<file path="config.mk">
export PLATFORM = ihp-sg13g2
export DESIGN_NAME = timer_cap_filter_flat
export DESIGN_NICKNAME = d
export VERILOG_FILES = /design/src/rtl/timer_cap_filter_pkg.sv /design/src/rtl/timer_cap_filter_if.sv /design/src/rtl/timer_cap_filter_tick.sv /design/src/rtl/timer_cap_filter.sv /design/src/flat_wrapper.sv
export SDC_FILE = /design/constraint.sdc
export NUM_CORES = 1
export LEC_CHECK = 0
export BUFFER_PORTS_ARGS = -buffer_cell sg13g2_buf_4
export CAP_MARGIN = 20
export CORE_UTILIZATION = 40
export CTS_CLUSTER_SIZE = 4
export DETAILED_ROUTE_END_ITERATION = 7
export PLACE_DENSITY = 0.61
export SYNTH_ARGS = -nofsm -noshare
export SYNTH_HDL_FRONTEND = slang
export SYNTH_SLANG_ARGS = --single-unit
</file>
<file path="constraint.sdc">
create_clock -name clk_i -period 1.6 [get_ports clk_i]
set_input_delay 0.08 -clock clk_i [delete_from_list [all_inputs] [get_ports clk_i]]
set_output_delay 0.08 -clock clk_i [all_outputs]
set_load 0.01 [all_outputs]
</file>
<file path="src/rtl/timer_cap_filter_pkg.sv">
// Shared defaults, polarity encodings and helpers for the capture-input filter.
package timer_cap_filter_pkg;

   localparam int unsigned TIM_FLT_SYNC_STAGE   = 2;
   localparam int unsigned TIM_FLT_PSC_WIDTH    = 8;
   localparam int unsigned TIM_FLT_LEN_WIDTH    = 4;
   localparam int unsigned TIM_FLT_GLITCH_WIDTH = 8;

   localparam logic TIM_FLT_POL_NORM = 1'b0;
   localparam logic TIM_FLT_POL_INV  = 1'b1;

   // Filtered level doubles as the filter FSM state.
   typedef enum logic [0:0] {
      LvlLow  = 1'b0,
      LvlHigh = 1'b1
   } lvl_e;

   function automatic logic [TIM_FLT_GLITCH_WIDTH-1:0] glitch_sat_inc(
      input logic [TIM_FLT_GLITCH_WIDTH-1:0] val
   );
      if (&val) begin
         return val;
      end
      return val + 1'b1;
   endfunction

endpackage

</file>
<file path="src/rtl/timer_cap_filter_if.sv">
// Configuration, raw pin and filtered outputs of the capture-input filter.
// TIMER_CAP_FILTER_GLITCH_CNT_EN adds the rejected-glitch counter signals.
interface timer_cap_filter_if
   import timer_cap_filter_pkg::*;
#(
   parameter int unsigned PSC_WIDTH = TIM_FLT_PSC_WIDTH,
   parameter int unsigned FLT_WIDTH = TIM_FLT_LEN_WIDTH
);

   logic                 en_i;
   logic                 pol_i;
   logic [PSC_WIDTH-1:0] psc_i;
   logic [FLT_WIDTH-1:0] flt_len_i;
   logic                 dat_i;
   logic                 dat_o;
   logic                 rise_o;
   logic                 fall_o;
`ifdef TIMER_CAP_FILTER_GLITCH_CNT_EN
   logic                            glitch_clr_i;
   logic [TIM_FLT_GLITCH_WIDTH-1:0] glitch_cnt_o;

   modport master (
      output en_i, pol_i, psc_i, flt_len_i, dat_i, glitch_clr_i,
      input  dat_o, rise_o, fall_o, glitch_cnt_o
   );

   modport slave (
      input  en_i, pol_i, psc_i, flt_len_i, dat_i, glitch_clr_i,
      output dat_o, rise_o, fall_o, glitch_cnt_o
   );
`else
   modport master (
      output en_i, pol_i, psc_i, flt_len_i, dat_i,
      input  dat_o, rise_o, fall_o
   );

   modport slave (
      input  en_i, pol_i, psc_i, flt_len_i, dat_i,
      output dat_o, rise_o, fall_o
   );
`endif

endinterface

</file>
<file path="src/rtl/timer_cap_filter_tick.sv">
// Sample prescaler: one tick every psc_i+1 enabled cycles, restarting from 0 on enable.
module timer_cap_filter_tick #(
   parameter int unsigned PSC_WIDTH = 8
) (
   input  logic                 clk_i,
   input  logic                 rst_i,
   input  logic                 en_i,
   input  logic [PSC_WIDTH-1:0] psc_i,
   output logic                 tick_o
);

   logic [PSC_WIDTH-1:0] psc_cnt_q;
   logic [PSC_WIDTH-1:0] psc_cnt_d;

   // ">=" lets a lowered psc_i fire on the next cycle instead of wrapping.
   always_comb begin
      tick_o    = en_i && (psc_cnt_q >= psc_i);
      psc_cnt_d = psc_cnt_q + 1'b1;
      if (!en_i || tick_o) begin
         psc_cnt_d = '0;
      end
   end

   always_ff @(posedge clk_i) begin
      if (rst_i) begin
         psc_cnt_q <= '0;
      end else begin
         psc_cnt_q <= psc_cnt_d;
      end
   end

endmodule

</file>
<file path="src/rtl/timer_cap_filter.sv">
// Capture-pin conditioner: synchronizer, sample prescaler and N-sample glitch filter.
// TIMER_CAP_FILTER_GLITCH_CNT_EN adds a saturating rejected-glitch counter.
module timer_cap_filter
   import timer_cap_filter_pkg::*;
#(
   parameter int unsigned SYNC_STAGE = TIM_FLT_SYNC_STAGE,
   parameter int unsigned PSC_WIDTH  = TIM_FLT_PSC_WIDTH,
   parameter int unsigned FLT_WIDTH  = TIM_FLT_LEN_WIDTH
) (
   input logic               clk_i,
   input logic               rst_i,
   timer_cap_filter_if.slave cap_io
);

   logic [SYNC_STAGE-1:0] sync_q;
   logic                  smp;
   lvl_e                  smp_lvl;
   logic                  tick;

   lvl_e                  lvl_q, lvl_d;
   logic [FLT_WIDTH-1:0]  flt_cnt_q, flt_cnt_d;
   logic [FLT_WIDTH:0]    flt_cnt_inc;
   logic                  rise_q, rise_d;
   logic                  fall_q, fall_d;
   logic                  bypass;

   always_ff @(posedge clk_i) begin
      if (rst_i) begin
         sync_q <= '0;
      end else begin
         sync_q <= {sync_q[SYNC_STAGE-2:0], cap_io.dat_i};
      end
   end

   assign smp     = sync_q[SYNC_STAGE-1] ^ cap_io.pol_i;
   assign smp_lvl = lvl_e'(smp);
   assign bypass  = (cap_io.flt_len_i == '0);

   timer_cap_filter_tick #(
      .PSC_WIDTH (PSC_WIDTH)
   ) u_tick (
      .clk_i  (clk_i),
      .rst_i  (rst_i),
      .en_i   (cap_io.en_i),
      .psc_i  (cap_io.psc_i),
      .tick_o (tick)
   );

   // One extra bit so flt_cnt+1 cannot wrap before the length compare.
   assign flt_cnt_inc = {1'b0, flt_cnt_q} + 1'b1;

   always_comb begin
      lvl_d     = lvl_q;
      flt_cnt_d = flt_cnt_q;
      rise_d    = 1'b0;
      fall_d    = 1'b0;
      if (!cap_io.en_i) begin
         flt_cnt_d = '0;
      end else if (bypass) begin
         flt_cnt_d = '0;
         if (smp_lvl != lvl_q) begin
            lvl_d  = smp_lvl;
            rise_d = (smp_lvl == LvlHigh);
            fall_d = (smp_lvl == LvlLow);
         end
      end else if (tick) begin
         if (smp_lvl == lvl_q) begin
            flt_cnt_d = '0;
         end else if (flt_cnt_inc < {1'b0, cap_io.flt_len_i}) begin
            flt_cnt_d = flt_cnt_inc[FLT_WIDTH-1:0];
         end else begin
            lvl_d     = smp_lvl;
            flt_cnt_d = '0;
            rise_d    = (smp_lvl == LvlHigh);
            fall_d    = (smp_lvl == LvlLow);
         end
      end
   end

   always_ff @(posedge clk_i) begin
      if (rst_i) begin
         lvl_q     <= LvlLow;
         flt_cnt_q <= '0;
         rise_q    <= 1'b0;
         fall_q    <= 1'b0;
      end else begin
         lvl_q     <= lvl_d;
         flt_cnt_q <= flt_cnt_d;
         rise_q    <= rise_d;
         fall_q    <= fall_d;
      end
   end

   assign cap_io.dat_o  = (lvl_q == LvlHigh);
   assign cap_io.rise_o = rise_q;
   assign cap_io.fall_o = fall_q;

`ifdef TIMER_CAP_FILTER_GLITCH_CNT_EN
   logic [TIM_FLT_GLITCH_WIDTH-1:0] glitch_cnt_q, glitch_cnt_d;
   logic                            glitch_evt;

   // A partial run that ended with the sample agreeing again is a rejected glitch.
   assign glitch_evt = tick && !bypass && (flt_cnt_q != '0) && (smp_lvl == lvl_q);

   always_comb begin
      glitch_cnt_d = glitch_cnt_q;
      if (cap_io.glitch_clr_i) begin
         glitch_cnt_d = '0;
      end else if (glitch_evt) begin
         glitch_cnt_d = glitch_sat_inc(glitch_cnt_q);
      end
   end

   always_ff @(posedge clk_i) begin
      if (rst_i) begin
         glitch_cnt_q <= '0;
      end else begin
         glitch_cnt_q <= glitch_cnt_d;
      end
   end

   assign cap_io.glitch_cnt_o = glitch_cnt_q;
`endif

endmodule

</file>
<file path="src/flat_wrapper.sv">
// flat-port wrapper written by rule: the top's interface ports become plain ports
module timer_cap_filter_flat import timer_cap_filter_pkg::*;
#(
   parameter int unsigned SYNC_STAGE = TIM_FLT_SYNC_STAGE,
   parameter int unsigned PSC_WIDTH  = TIM_FLT_PSC_WIDTH,
   parameter int unsigned FLT_WIDTH  = TIM_FLT_LEN_WIDTH
)
  (clk_i, rst_i, cap_io_en_i, cap_io_pol_i, cap_io_psc_i, cap_io_flt_len_i, cap_io_dat_i, cap_io_dat_o, cap_io_rise_o, cap_io_fall_o);
  timer_cap_filter_if #(.PSC_WIDTH(PSC_WIDTH), .FLT_WIDTH(FLT_WIDTH)) cap_io_i ();
  input logic clk_i;
  input logic rst_i;
  input wire logic [$bits(cap_io_i.en_i)-1:0] cap_io_en_i;
  input wire logic [$bits(cap_io_i.pol_i)-1:0] cap_io_pol_i;
  input wire logic [$bits(cap_io_i.psc_i)-1:0] cap_io_psc_i;
  input wire logic [$bits(cap_io_i.flt_len_i)-1:0] cap_io_flt_len_i;
  input wire logic [$bits(cap_io_i.dat_i)-1:0] cap_io_dat_i;
  output wire logic [$bits(cap_io_i.dat_o)-1:0] cap_io_dat_o;
  output wire logic [$bits(cap_io_i.rise_o)-1:0] cap_io_rise_o;
  output wire logic [$bits(cap_io_i.fall_o)-1:0] cap_io_fall_o;
  assign cap_io_i.en_i = cap_io_en_i;
  assign cap_io_i.pol_i = cap_io_pol_i;
  assign cap_io_i.psc_i = cap_io_psc_i;
  assign cap_io_i.flt_len_i = cap_io_flt_len_i;
  assign cap_io_i.dat_i = cap_io_dat_i;
  assign cap_io_dat_o = cap_io_i.dat_o;
  assign cap_io_rise_o = cap_io_i.rise_o;
  assign cap_io_fall_o = cap_io_i.fall_o;
  timer_cap_filter #(.SYNC_STAGE(SYNC_STAGE), .PSC_WIDTH(PSC_WIDTH), .FLT_WIDTH(FLT_WIDTH)) u_core (.clk_i(clk_i), .rst_i(rst_i), .cap_io(cap_io_i));
endmodule
</file>
---- Word-level counts from Yosys, hierarchy flattened ----
Index checks and enable logic that the tools add are counted.
word-level totals
  register bits after elaboration ......... 17
  output and inout bits ................... 3
operators by class
  reduce and logical (&&, ||, !) cells .... 9
  multiplexer cells ....................... 17
  $add $sub $neg .......................... 2
  $lt $le $gt $ge ......................... 2
  equality and inequality tests ........... 5
  bitwise gates (word level) .............. 3
operators by type and width
  operator             count
  $mux 1               15
  $add 8x1->8 const B  1
  $ge 8x8->1           1
  $mux 4               2
  $add 4x1->5 const B  1
  $lt 5x4->1           1
  $reduce_and 5->1     1
  $logic_not 4->1      1
  $ne 2x1->1 const B   2
  $reduce_or 2->1      2
  $reduce_or 3->1      1
  $ne 2x2->1 const B   1
  $not 1->1            2
  $reduce_bool 2->1    1
  $eq 1x1->1           1
  $logic_and 1x1->1    1
  $logic_not 1->1      1
  $logic_or 1x1->1     1
  $ne 1x1->1           1
  $xor 1x1->1          1

---- Depth between registers and ports, before layout ----
Gate-level depths: netlist (run 1).
  depth after elaboration ................. 6
  gate-level depth with buffers ........... 7

---- Modules after synthesis ----
Synthesis (run 1) repeated with hierarchy kept, for this count alone.
second synthesis, totals
  cell total of the unflattened synthesis .. 126
  area, all modules ....................... 1914.2 µm²
by module, submodules not included
  module                 sequential area each (µm²)  instances  cells each  area each (µm²)
  timer_cap_filter       440.9                       1          66          1025.1
  timer_cap_filter_tick  391.9                       1          60          889.1

---- Worst setup path after synthesis (run 1) ----
Ideal clock, no wire load.
  kind .................................... reg-to-reg
  start ................................... register u_core.u_tick.psc_cnt_q[6]
  end ..................................... register u_core.lvl_q, in the netlist u_core.cap_io.dat_o
  cell stages (with the launch flop) ...... 8
  arrival time ............................ 1.064 ns
  library setup time ...................... 0.122 ns
  path buffers ............................ 1
  period minus slack after synthesis ...... 1.185 ns
  path slack .............................. 0.415 ns
  data required time ...................... 1.478 ns
  path through ............................ dfrbpq_1 -> nor2b_1 -> nor4_2 -> and2_1 -> a221oi_1 -> buf_4 -> a221oi_1 -> mux2_1
on the way
  longest elaborated chain between the ends .. 4
RTL lines
  item                         RTL line                     text
  from (decl)                  timer_cap_filter_tick.sv:12  logic [PSC_WIDTH-1:0] psc_cnt_q;
  from (signal assigned)       timer_cap_filter_tick.sv:28  psc_cnt_q <= psc_cnt_d;
  $ge 8x8->1                   timer_cap_filter_tick.sv:17  tick_o = en_i && (psc_cnt_q >= psc_i);
  $logic_and 1x1->1            timer_cap_filter_tick.sv:17
  $reduce_bool 2->1 (no line)  n/a
  $reduce_and 5->1 (no line)   n/a
  to (signal assigned)         timer_cap_filter.sv:82       lvl_q <= LvlLow;
  to (signal assigned)         timer_cap_filter.sv:87       lvl_q <= lvl_d;
  to (decl)                    timer_cap_filter.sv:20       lvl_e lvl_q, lvl_d;
Every way passes these cells.
A chain may end at the register's enable or synchronous reset.

---- Worst setup path in the final report (run 1) ----
  start ................................... register u_core.u_tick.psc_cnt_q[6]
  end ..................................... register u_core.flt_cnt_q[2]
on the way
  longest elaborated chain between the ends .. 2
RTL lines
  item                  RTL line                     text
  $ge 8x8->1            timer_cap_filter_tick.sv:17
  $logic_and 1x1->1     timer_cap_filter_tick.sv:17
  to (signal assigned)  timer_cap_filter.sv:88       flt_cnt_q <= flt_cnt_d;
  to (decl)             timer_cap_filter.sv:21       logic [FLT_WIDTH-1:0] flt_cnt_q, flt_cnt_d;
Every way passes these cells.

==> impl_metrics.ini, run 1 <==
[worst_setup_path]
reg2reg_slack_ns = 0.24
worstPathCellList = nor2b_1 -> nor4_2 -> and2_1 -> a221oi_1 -> buf_1 -> and3_1 -> a21o_1
cp-end-kind = flop
r2r-start = u_core.u_tick.psc_cnt_q[6]$_SDFF_PP0_
required_ns = 1.67
path_class = reg -> reg
crit_arrival_ns = 1.43
worst_path_max_delay_cell = a221oi_1
crit_fanout = 5
cpPeakStageDelay_ns = 0.32
startpoint_type = flop
worstRegToRegCells = 7
r2r_end = u_core.flt_cnt_q[2]$_SDFFE_PP0P_

[detailed_routing]
num_vias = 927
wl_um = 3325
wl_per_cell_um = 19.44
drt_iter0_drc = 34
drt_first_pass_iters = 4
drc = 0
via_per_inst = 5.421
ant_nets = 0

[finish]
drive_gt1_share_pct = 16.37
finalNetCount = 187
post-route-util_pct = 50.62
n_antenna_cell = 0
syn_to_final_growth_pct = 23.08
final_area_um2 = 2380

[sta]
finalClockSkew_ns = 0.01113
max_slew_margin_pct = 85.48
fin_crit_sh_pct = 85.13
rsz0062_at_grt = false
tightest_slew_ns = 0.3642
setup-tns-final_ns = 0
setup_ws_ns = 0.2379
setup_viol = 0
period_minus_slack_ns = 1.362
drv_fanout = 0
finalMaxSlewViolations = 0
fmax_ghz = 0.7342
hold_viol_final = 0

[global_routing]
grt_overflow = 0
metal3_usage_pct = 7.246
grt.busiest_layer = Metal2
grtUsagemetal4_pct = 0
grt_use_total_pct = 4.844
grt_pass1_wl_um = 5724
antenna_found_initial = 0
grt_pass1_vias = 961
grt_max_degree = 9
grt_use_metal2_pct = 12.86

[placement]
gp_congestion = 0.4898
dpl_worst_slack_ns = 0.2503
dp_hpwl_um = 2721
place_area_um2 = 2319
io_buffers = 19

[clock_network]
clk_latency_ns = 0.19
cts_resized = 0
cts-root-buf = buf_2
clock-sinks = 17
cts_tree = done
cts_max_path_buffers = 2
htree_levels = 2
post-cts-setup-buffer-count = 0
numCtsBuffers = 5
cts_hold_buf = 0
clkTransAtPathRegs_ns = 0.05

[synthesis]
synth_top_cell_area_share_pct = 43.06
synth_top_area_cell = dfrbpq_1
synthCells = 128
synth_area_leaders = dfrbpq_1 43%, xnor2_1 5.3%, o21ai_1 5.2%, nor2b_1 4.7%, nand2b_1 4.2%
synth.avg_cell_area_um2 = 15.11
synth_top_flop_cell = dfrbpq_1
synth_area_um2 = 1934
synthTopCellsByCount = 17 x dfrbpq_1, 11 x nor2_1, 11 x o21ai_1, 10 x inv_1, 10 x nor2b_1
synth_seq_cells = 17
yosysMostFrequentCell = dfrbpq_1
synth.distinct_cells = 30
ys_warn_count = 1
ys_seq_area_share_pct = 43.06

[power_and_ir_drop]
swShare_pct = 16.58
p_switching_uw = 135.7
p_int_uw = 682.5
p_per_area_nw_per_um2 = 343.8
p_comb_share_pct = 8.8
power_leakage_uw = 0.1540
seqPwrFrac_pct = 70.7
peakVddDrop_mv = 3.422
clock_power_share_pct = 20.6

[flow_run]
maxCapViolations = 0

[min_path]
hp-class = in -> reg
hold_path_startpoint = rst_i
whs_path_depth = 2
holdPathEnd = u_core.sync_q[1]$_SDFF_PP0_

[floorplan]
core_um2 = 4703
dieArea_um2 = 10930
fp.dieH_um = 104.5
tapCellCount = 0
start_util_pct = 41.13
die_width_um = 104.5
fp-row-count = 18
boundaryPins = 20

[status]
status = complete, no violations
## power by group through the flow
stage	sequential [µW]	clock, µW	combinational [µW]
2_1_floorplan	587	0	39.3
3_3_place_gp	588	0	68.9
3_5_place_dp	588	0	70.8
4_1_cts	578	175	71.1
5_1_grt	577	197	79.6
6_report	578	168	71.9
## how the worst max path moves through the flow
stage	from	end	slack, ns	cells past startpoint
final	u_core.u_tick.psc_cnt_q[6]$_SDFF_PP0_	u_core.flt_cnt_q[2]$_SDFFE_PP0P_	0.24	7
after global routing	u_core.u_tick.psc_cnt_q[4]$_SDFF_PP0_	u_core.cap_io.dat_o$_SDFFE_PP0P_	0.14	6
after floorplan	u_core.u_tick.psc_cnt_q[6]$_SDFF_PP0_	u_core.cap_io.dat_o$_SDFFE_PP0P_	0.41	7
after CTS	u_core.u_tick.psc_cnt_q[6]$_SDFF_PP0_	u_core.flt_cnt_q[2]$_SDFFE_PP0P_	0.24	7
after detailed placement	u_core.u_tick.psc_cnt_q[6]$_SDFF_PP0_	u_core.cap_io.dat_o$_SDFFE_PP0P_	0.25	6
after global placement	u_core.u_tick.psc_cnt_q[6]$_SDFF_PP0_	u_core.cap_io.dat_o$_SDFFE_PP0P_	0.28	6
## cells by family (layout without fill, tap and decap cells)
| group | count (synthesis) | after routing | share of synthesized area (%) |
|---|---|---|---|
| buffers and inverters | 11 | 38 | 3.565 |
| xor gates and xnor gates | 9 | 9 | 6.755 |
| AOI/OAI and AO/OA | 26 | 26 | 14.16 |
| and+or+nand+nor | 63 | 63 | 31.15 |
| DFF | 17 | 17 | 43.06 |
| muxes | 1 | 1 | 0.9382 |
| other | 1 | 17 | 0.3753 |
## stage by stage
stage | hold WS, ns | cells | total power [µW]
after floorplan | 0.1328 | 144 | 626.7
after global placement | 0.2257 | 163 | 656.6
after detailed placement | 0.2265 | 163 | 658.7
after CTS | 0.02136 | 171 | 824.2
after global routing | 0.008367 | 171 | 853.1
final | 0.02741 | 171 | 818.4
## metal layers
metal	wire length, µm	share of wire (%)	vias up
Metal2	1923	58	392
Metal5	0	0	-
Metal4	64	1.9	0
Metal3	1337	40	10
Metal1	-	-	525
## registers in the layout, summed over array words and instances, names as in the netlist
signal                   flops
u_core.sync_q                2
u_core.u_tick.psc_cnt_q      8
u_core.cap_io.dat_o          1
u_core.flt_cnt_q             4
u_core.cap_io.fall_o         1
u_core.cap_io.rise_o         1
## worst max-delay path: cells and delay by family, from the launching register on
kind / cells / cell delay [ns]
flip-flops: 1 / 0.22
buffers and inverters: 1 / 0.20
AND/OR/NAND/NOR: 4 / 0.45
AO/OA/AOI/OAI: 2 / 0.39
## cell type report
class / instances / area, µm²
clock buffers: 5 / 45.36
multi-input cells: 99 / 1025
inverters: 10 / 54.43
fillers: 287 / 2322
tie cells: 17 / 123.4
flip-flops and latches: 17 / 832.8
clock inverters: 3 / 16.33
repair buffers: 20 / 283.0
## placed cells by master, fill, tap and decap left out, drive strengths merged
cell type and instances:
and4 1, or4 1, nand3 5, nand3b 2
nand2 8, dfrbpq 17, buf 25, o21ai 11
nor2 11, and2 2, xor2 2, a22oi 4
mux2 1, a21o 4, nand4 4, and3 3
nand2b 9, or2 1, inv 13, a21oi 4
xnor2 7, or3 1, tiehi 17, nor2b 12
nor4 2, a221oi 3, nor3 1
Note: power is estimated with default switching activity, not from simulation.
==> run 2: changes to the inputs <==
- RECOVER_POWER: not set -> 25
==> run 2 against run 1 <==
  * Sequential power about the same
  * Register-to-register slack about the same
  * Worst hold slack barely moved
  * Non-clock buffer count did not move
  * First-iteration DRC count fell by 12%
  * Routed wire length is 0.12% lower
  * Sequential share of layout area is 0.21 points higher
  * Cell count did not move
  * Worst setup slack is essentially flat
  * Via count decreased by 0.32%
  * Clock power about the same
  * Final area shrank 0.61%
==> impl_metrics.ini, run 2 (synthesized netlist as in run 1, its figures left out) <==
[sta]
hold_viol_final = 0
fin_crit_sh_pct = 85.16
finalClockSkew_ns = 0.01127
max_slew_margin_pct = 85.46
fmax_ghz = 0.7339
rsz0062_at_grt = false
tightest_slew_ns = 0.3647
setup-tns-final_ns = 0
period_minus_slack_ns = 1.363
drv_fanout = 0
whs_ns = 0.02728
finalMaxSlewViolations = 0
setup_viol = 0

[clock_network]
numCtsBuffers = 5
cts_resized = 0
clkTransAtPathRegs_ns = 0.05
cts_hold_buf = 0
clock-sinks = 17
htree_levels = 2
clk_latency_ns = 0.19
cts_max_path_buffers = 2
post-cts-setup-buffer-count = 0
cts-root-buf = buf_2
cts_tree = done

[detailed_routing]
num_vias = 924
wl_per_cell_um = 19.42
dr_wl_metal3_um = 1331
drc = 0
ant_nets = 0
drt_iter0_drc = 30
via_per_inst = 5.404
wl_metal2_um = 1925
wl_metal4_um = 64
wl_um = 3321
drt_first_pass_iters = 4

[min_path]
hp-class = in -> reg
whs_path_depth = 2
holdPathEnd = u_core.sync_q[1]$_SDFF_PP0_
hold_path_startpoint = rst_i

[global_routing]
grt_pass1_vias = 961
antenna_found_initial = 0
grt_max_degree = 9
grt_overflow = 0
grt_use_total_pct = 4.844
grt_pass1_wl_um = 5724

[finish]
post-route-util_pct = 50.31
syn_to_final_growth_pct = 22.33
finalNetCount = 187
n_antenna_cell = 0
final_area_um2 = 2366
largest_register_ffs = 8
nFillCells = 287
regMostFlops = u_core.u_tick.psc_cnt_q
drive_gt1_share_pct = 14.04
top_regs = u_core.u_tick.psc_cnt_q (8), u_core.flt_cnt_q (4), u_core.sync_q (2)
final_cell_mix = 17 x dfrbpq_1, 17 x tiehi, 15 x buf_4, 13 x inv_1

[power_and_ir_drop]
peakVddDrop_mv = 3.422
finalPower_uw = 818.3
power_leakage_uw = 0.1543
p_per_area_nw_per_um2 = 345.8

[floorplan]
start_util_pct = 41.13
tapCellCount = 0
die_width_um = 104.5
dieArea_um2 = 10930
boundaryPins = 20
fp-row-count = 18
fp.dieH_um = 104.5
core_um2 = 4703

[worst_setup_path]
crit_arrival_ns = 1.43
r2r_end = u_core.flt_cnt_q[2]$_SDFFE_PP0P_
r2r-start = u_core.u_tick.psc_cnt_q[6]$_SDFF_PP0_
reg2reg_slack_ns = 0.24
path_class = reg -> reg
worstRegToRegCells = 7
required_ns = 1.67
cp-end-kind = flop
crit_fanout = 5
startpoint_type = flop

[placement]
place_area_um2 = 2319
io_buffers = 19
gp_congestion = 0.4898
dp_hpwl_um = 2721

[status]
status = complete, no violations

[flow_run]
maxCapViolations = 0
run 2: per-stage QoR:
stage	setup WS, ns	std cells
final	0.2375	171
after global routing	0.1372	171
after floorplan	0.4146	144
after detailed placement	0.2503	163
after CTS	0.2400	171
after global placement	0.2810	163
run 2: worst max-delay path, cell delays in order (launching register included):
cell and delay, ns:
dfrbpq_1 0.22, nor2b_1 0.13, nor4_2 0.10, and2_1 0.08
a221oi_1 0.32, buf_1 0.20, and3_1 0.14, a21o_1 0.07
run 2: cell type report:
cell class              instances  area [µm²]  share of cell area (%)
clock buffers                   5       45.36                   1.917
clock inverters                 3       16.33                  0.6902
inverters                      10       54.43                   2.301
multi-input cells              99        1025                   43.33
flip-flops and latches         17       832.8                   35.20
tie cells                      17       123.4                   5.215
repair buffers                 20       268.5                   11.35
run 2: metal layers:
layer / vias to the layer above / global-route usage [%] / share of wire (%)
Metal5: - / 0 / 0
Metal4: 0 / 0 / 1.9
Metal2: 389 / 12.86 / 58
Metal1: 525 / - / -
Metal3: 10 / 7.246 / 40
run 2: worst max path at each step:
stage	slack (ns)	end	start	cells after the start
finish	0.24	u_core.flt_cnt_q[2]$_SDFFE_PP0P_	u_core.u_tick.psc_cnt_q[6]$_SDFF_PP0_	7
global route	0.14	u_core.cap_io.dat_o$_SDFFE_PP0P_	u_core.u_tick.psc_cnt_q[4]$_SDFF_PP0_	6
CTS	0.24	u_core.flt_cnt_q[2]$_SDFFE_PP0P_	u_core.u_tick.psc_cnt_q[6]$_SDFF_PP0_	7
detailed placement	0.25	u_core.cap_io.dat_o$_SDFFE_PP0P_	u_core.u_tick.psc_cnt_q[6]$_SDFF_PP0_	6
global placement	0.28	u_core.cap_io.dat_o$_SDFFE_PP0P_	u_core.u_tick.psc_cnt_q[6]$_SDFF_PP0_	6
floorplan	0.41	u_core.cap_io.dat_o$_SDFFE_PP0P_	u_core.u_tick.psc_cnt_q[6]$_SDFF_PP0_	7
run 2: report_power, final:
part           switching (µW)  internal (µW)  total [µW]
Clock                     100           67.7         168
Combinational            33.1           38.5        71.6
Sequential               2.26            576         578
==> run 3: changes to the inputs <==
- clock period: 1.6 -> 1.38 ns (I/O delays scaled with it)
==> run 3 against run 2 <==
  * Final area is 1.6% higher
  * Clock-buffer cell count did not move
  * Sequential share of layout area shrank 0.56 points
  * Power rose by 15%
  * Register-to-register slack got worse by 0.16 ns
  * Worst setup slack lost 0.16 ns
  * Die area unchanged
  * Sequential power is 16% higher
  * Largest cell class unchanged
  * Highest routed layer unchanged
==> impl_metrics.ini, run 3 (synthesized netlist as in run 1, its figures left out) <==
[status]
status = complete, no violations

[power_and_ir_drop]
p_switching_uw = 150.0
p_comb_share_pct = 9.2
p_int_uw = 793.4
clock_power_share_pct = 19.8
swShare_pct = 15.89
power_leakage_uw = 0.1499
peakVddDrop_mv = 2.531
p_per_area_nw_per_um2 = 392.5
finalPower_uw = 943.5
seqPwrFrac_pct = 71.0

[floorplan]
start_util_pct = 41.13
fp.dieH_um = 104.5
fp-row-count = 18
tapCellCount = 0
core_um2 = 4703
die_width_um = 104.5
dieArea_um2 = 10930
boundaryPins = 20

[finish]
final_cell_mix = 17 x dfrbpq_1, 17 x tiehi, 16 x buf_4, 13 x inv_1
nFillCells = 296
post-route-util_pct = 51.12
syn_to_final_growth_pct = 24.30
fin_cells = 175
regMostFlops = u_core.u_tick.psc_cnt_q
drive_gt1_share_pct = 14.86
finalNetCount = 191
largest_register_ffs = 8
final_area_um2 = 2404
top_regs = u_core.u_tick.psc_cnt_q (8), u_core.flt_cnt_q (4), u_core.sync_q (2)
n_antenna_cell = 0

[global_routing]
grt_pass1_vias = 1003
grt_use_total_pct = 4.747
grt_pass1_wl_um = 5752
antenna_found_initial = 0
grt_overflow = 0
grt_max_degree = 9

[worst_setup_path]
r2r_end = u_core.flt_cnt_q[2]$_SDFFE_PP0P_
r2r-start = u_core.u_tick.psc_cnt_q[4]$_SDFF_PP0_
cp-end-kind = flop
reg2reg_slack_ns = 0.08
worst_path_max_delay_cell = dfrbpq_1
required_ns = 1.44
cpPeakStageDelay_ns = 0.25
startpoint_type = flop
worstRegToRegCells = 7
crit_arrival_ns = 1.36
crit_family = simple AND/OR/NAND/NOR gates
critPathBufInv = 1
crit_fanout = 6
worstPathCellList = nor2b_1 -> nor4_2 -> and2_1 -> a221oi_1 -> buf_1 -> o21ai_1 -> a21o_1
path_class = reg -> reg

[sta]
drv_fanout = 0
finalClockSkew_ns = 0.008335
fmax_ghz = 0.7698
setup_viol = 0
tightest_slew_ns = 0.2641
hold_viol_final = 0
finalMaxSlewViolations = 0
max_slew_margin_pct = 89.47
rsz0062_at_grt = false
period_minus_slack_ns = 1.299
setup-tns-final_ns = 0
fin_crit_sh_pct = 94.13

[clock_network]
clkTransAtPathRegs_ns = 0.06
clock-sinks = 17
post-cts-setup-buffer-count = 0
numCtsBuffers = 5
cts-root-buf = buf_2
cts_max_path_buffers = 2
cts_hold_buf = 0
cts_resized = 0
cts_tree = done
clk_latency_ns = 0.18
htree_levels = 2

[flow_run]
maxCapViolations = 0

[placement]
place_area_um2 = 2341
place_inst = 166
dp_hpwl_um = 2723
gp_congestion = 0.4908
io_buffers = 19

[detailed_routing]
dr_wl_metal3_um = 1416
drc = 0
drt_first_pass_iters = 4
num_vias = 928
drt_iter0_drc = 37
wl_metal2_um = 1874
wl_metal4_um = 26
via_per_inst = 5.303
ant_nets = 0
wl_per_cell_um = 18.95
wl_um = 3317

[min_path]
hold_path_startpoint = rst_i
hp-class = in -> reg
holdPathEnd = u_core.sync_q[0]$_SDFF_PP0_
whs_path_depth = 2
==> run 3: changes by cell type in the layout (fill, tap and decap cells not counted), sizes merged <==
cell,delta
buf,+4
==> run 3: power groups by stage <==
stage / clock network [µW] / logic (µW) / registers [µW]
final: 187 / 86.4 / 670
after CTS: 196 / 84.6 / 670
after detailed placement: 0 / 84.3 / 681
after global routing: 215 / 95.7 / 669
after floorplan: 0 / 45.6 / 681
after global placement: 0 / 83.0 / 681
==> run 3: per-stage QoR <==
stage | setup WS [ns] | hold WS, ns
floorplan | 0.1946 | 0.1218
global placement | 0.1771 | 0.2137
detailed placement | 0.1239 | 0.2208
CTS | 0.08568 | 0.01987
global route | 0.0004627 | 0.007190
finish | 0.08099 | 0.02731
==> run 3: cell type report <==
class / instances / area, µm² / area share [%]
timing repair buffer: 24 / 306.6 / 12.75
clock buffer: 5 / 45.36 / 1.887
clock inverter: 3 / 16.33 / 0.6792
inverter: 10 / 54.43 / 2.264
multi-input combinational: 99 / 1025 / 42.64
sequential: 17 / 832.8 / 34.64
tie: 17 / 123.4 / 5.132
==> run 3: worst max path at each step <==
stage / endpoint / startpoint / slack [ns] / cells after the start
after floorplan: u_core.cap_io.dat_o$_SDFFE_PP0P_ / u_core.u_tick.psc_cnt_q[6]$_SDFF_PP0_ / 0.19 / 7
after global placement: u_core.cap_io.dat_o$_SDFFE_PP0P_ / u_core.u_tick.psc_cnt_q[4]$_SDFF_PP0_ / 0.18 / 6
after detailed placement: u_core.cap_io.dat_o$_SDFFE_PP0P_ / u_core.u_tick.psc_cnt_q[6]$_SDFF_PP0_ / 0.12 / 6
after CTS: u_core.cap_io.dat_o$_SDFFE_PP0P_ / u_core.u_tick.psc_cnt_q[4]$_SDFF_PP0_ / 0.09 / 6
after global routing: u_core.flt_cnt_q[2]$_SDFFE_PP0P_ / u_core.u_tick.psc_cnt_q[4]$_SDFF_PP0_ / 0.0005 / 7
final: u_core.flt_cnt_q[2]$_SDFFE_PP0P_ / u_core.u_tick.psc_cnt_q[4]$_SDFF_PP0_ / 0.08 / 7
==> run 3: layer usage <==
metal | share of wire (%) | global-route usage [%] | vias to the layer above
Metal5 | 0 | 0 | -
Metal4 | 0.78 | 0 | 0
Metal1 | - | - | 529
Metal3 | 43 | 7.514 | 8
Metal2 | 56 | 12.05 | 391
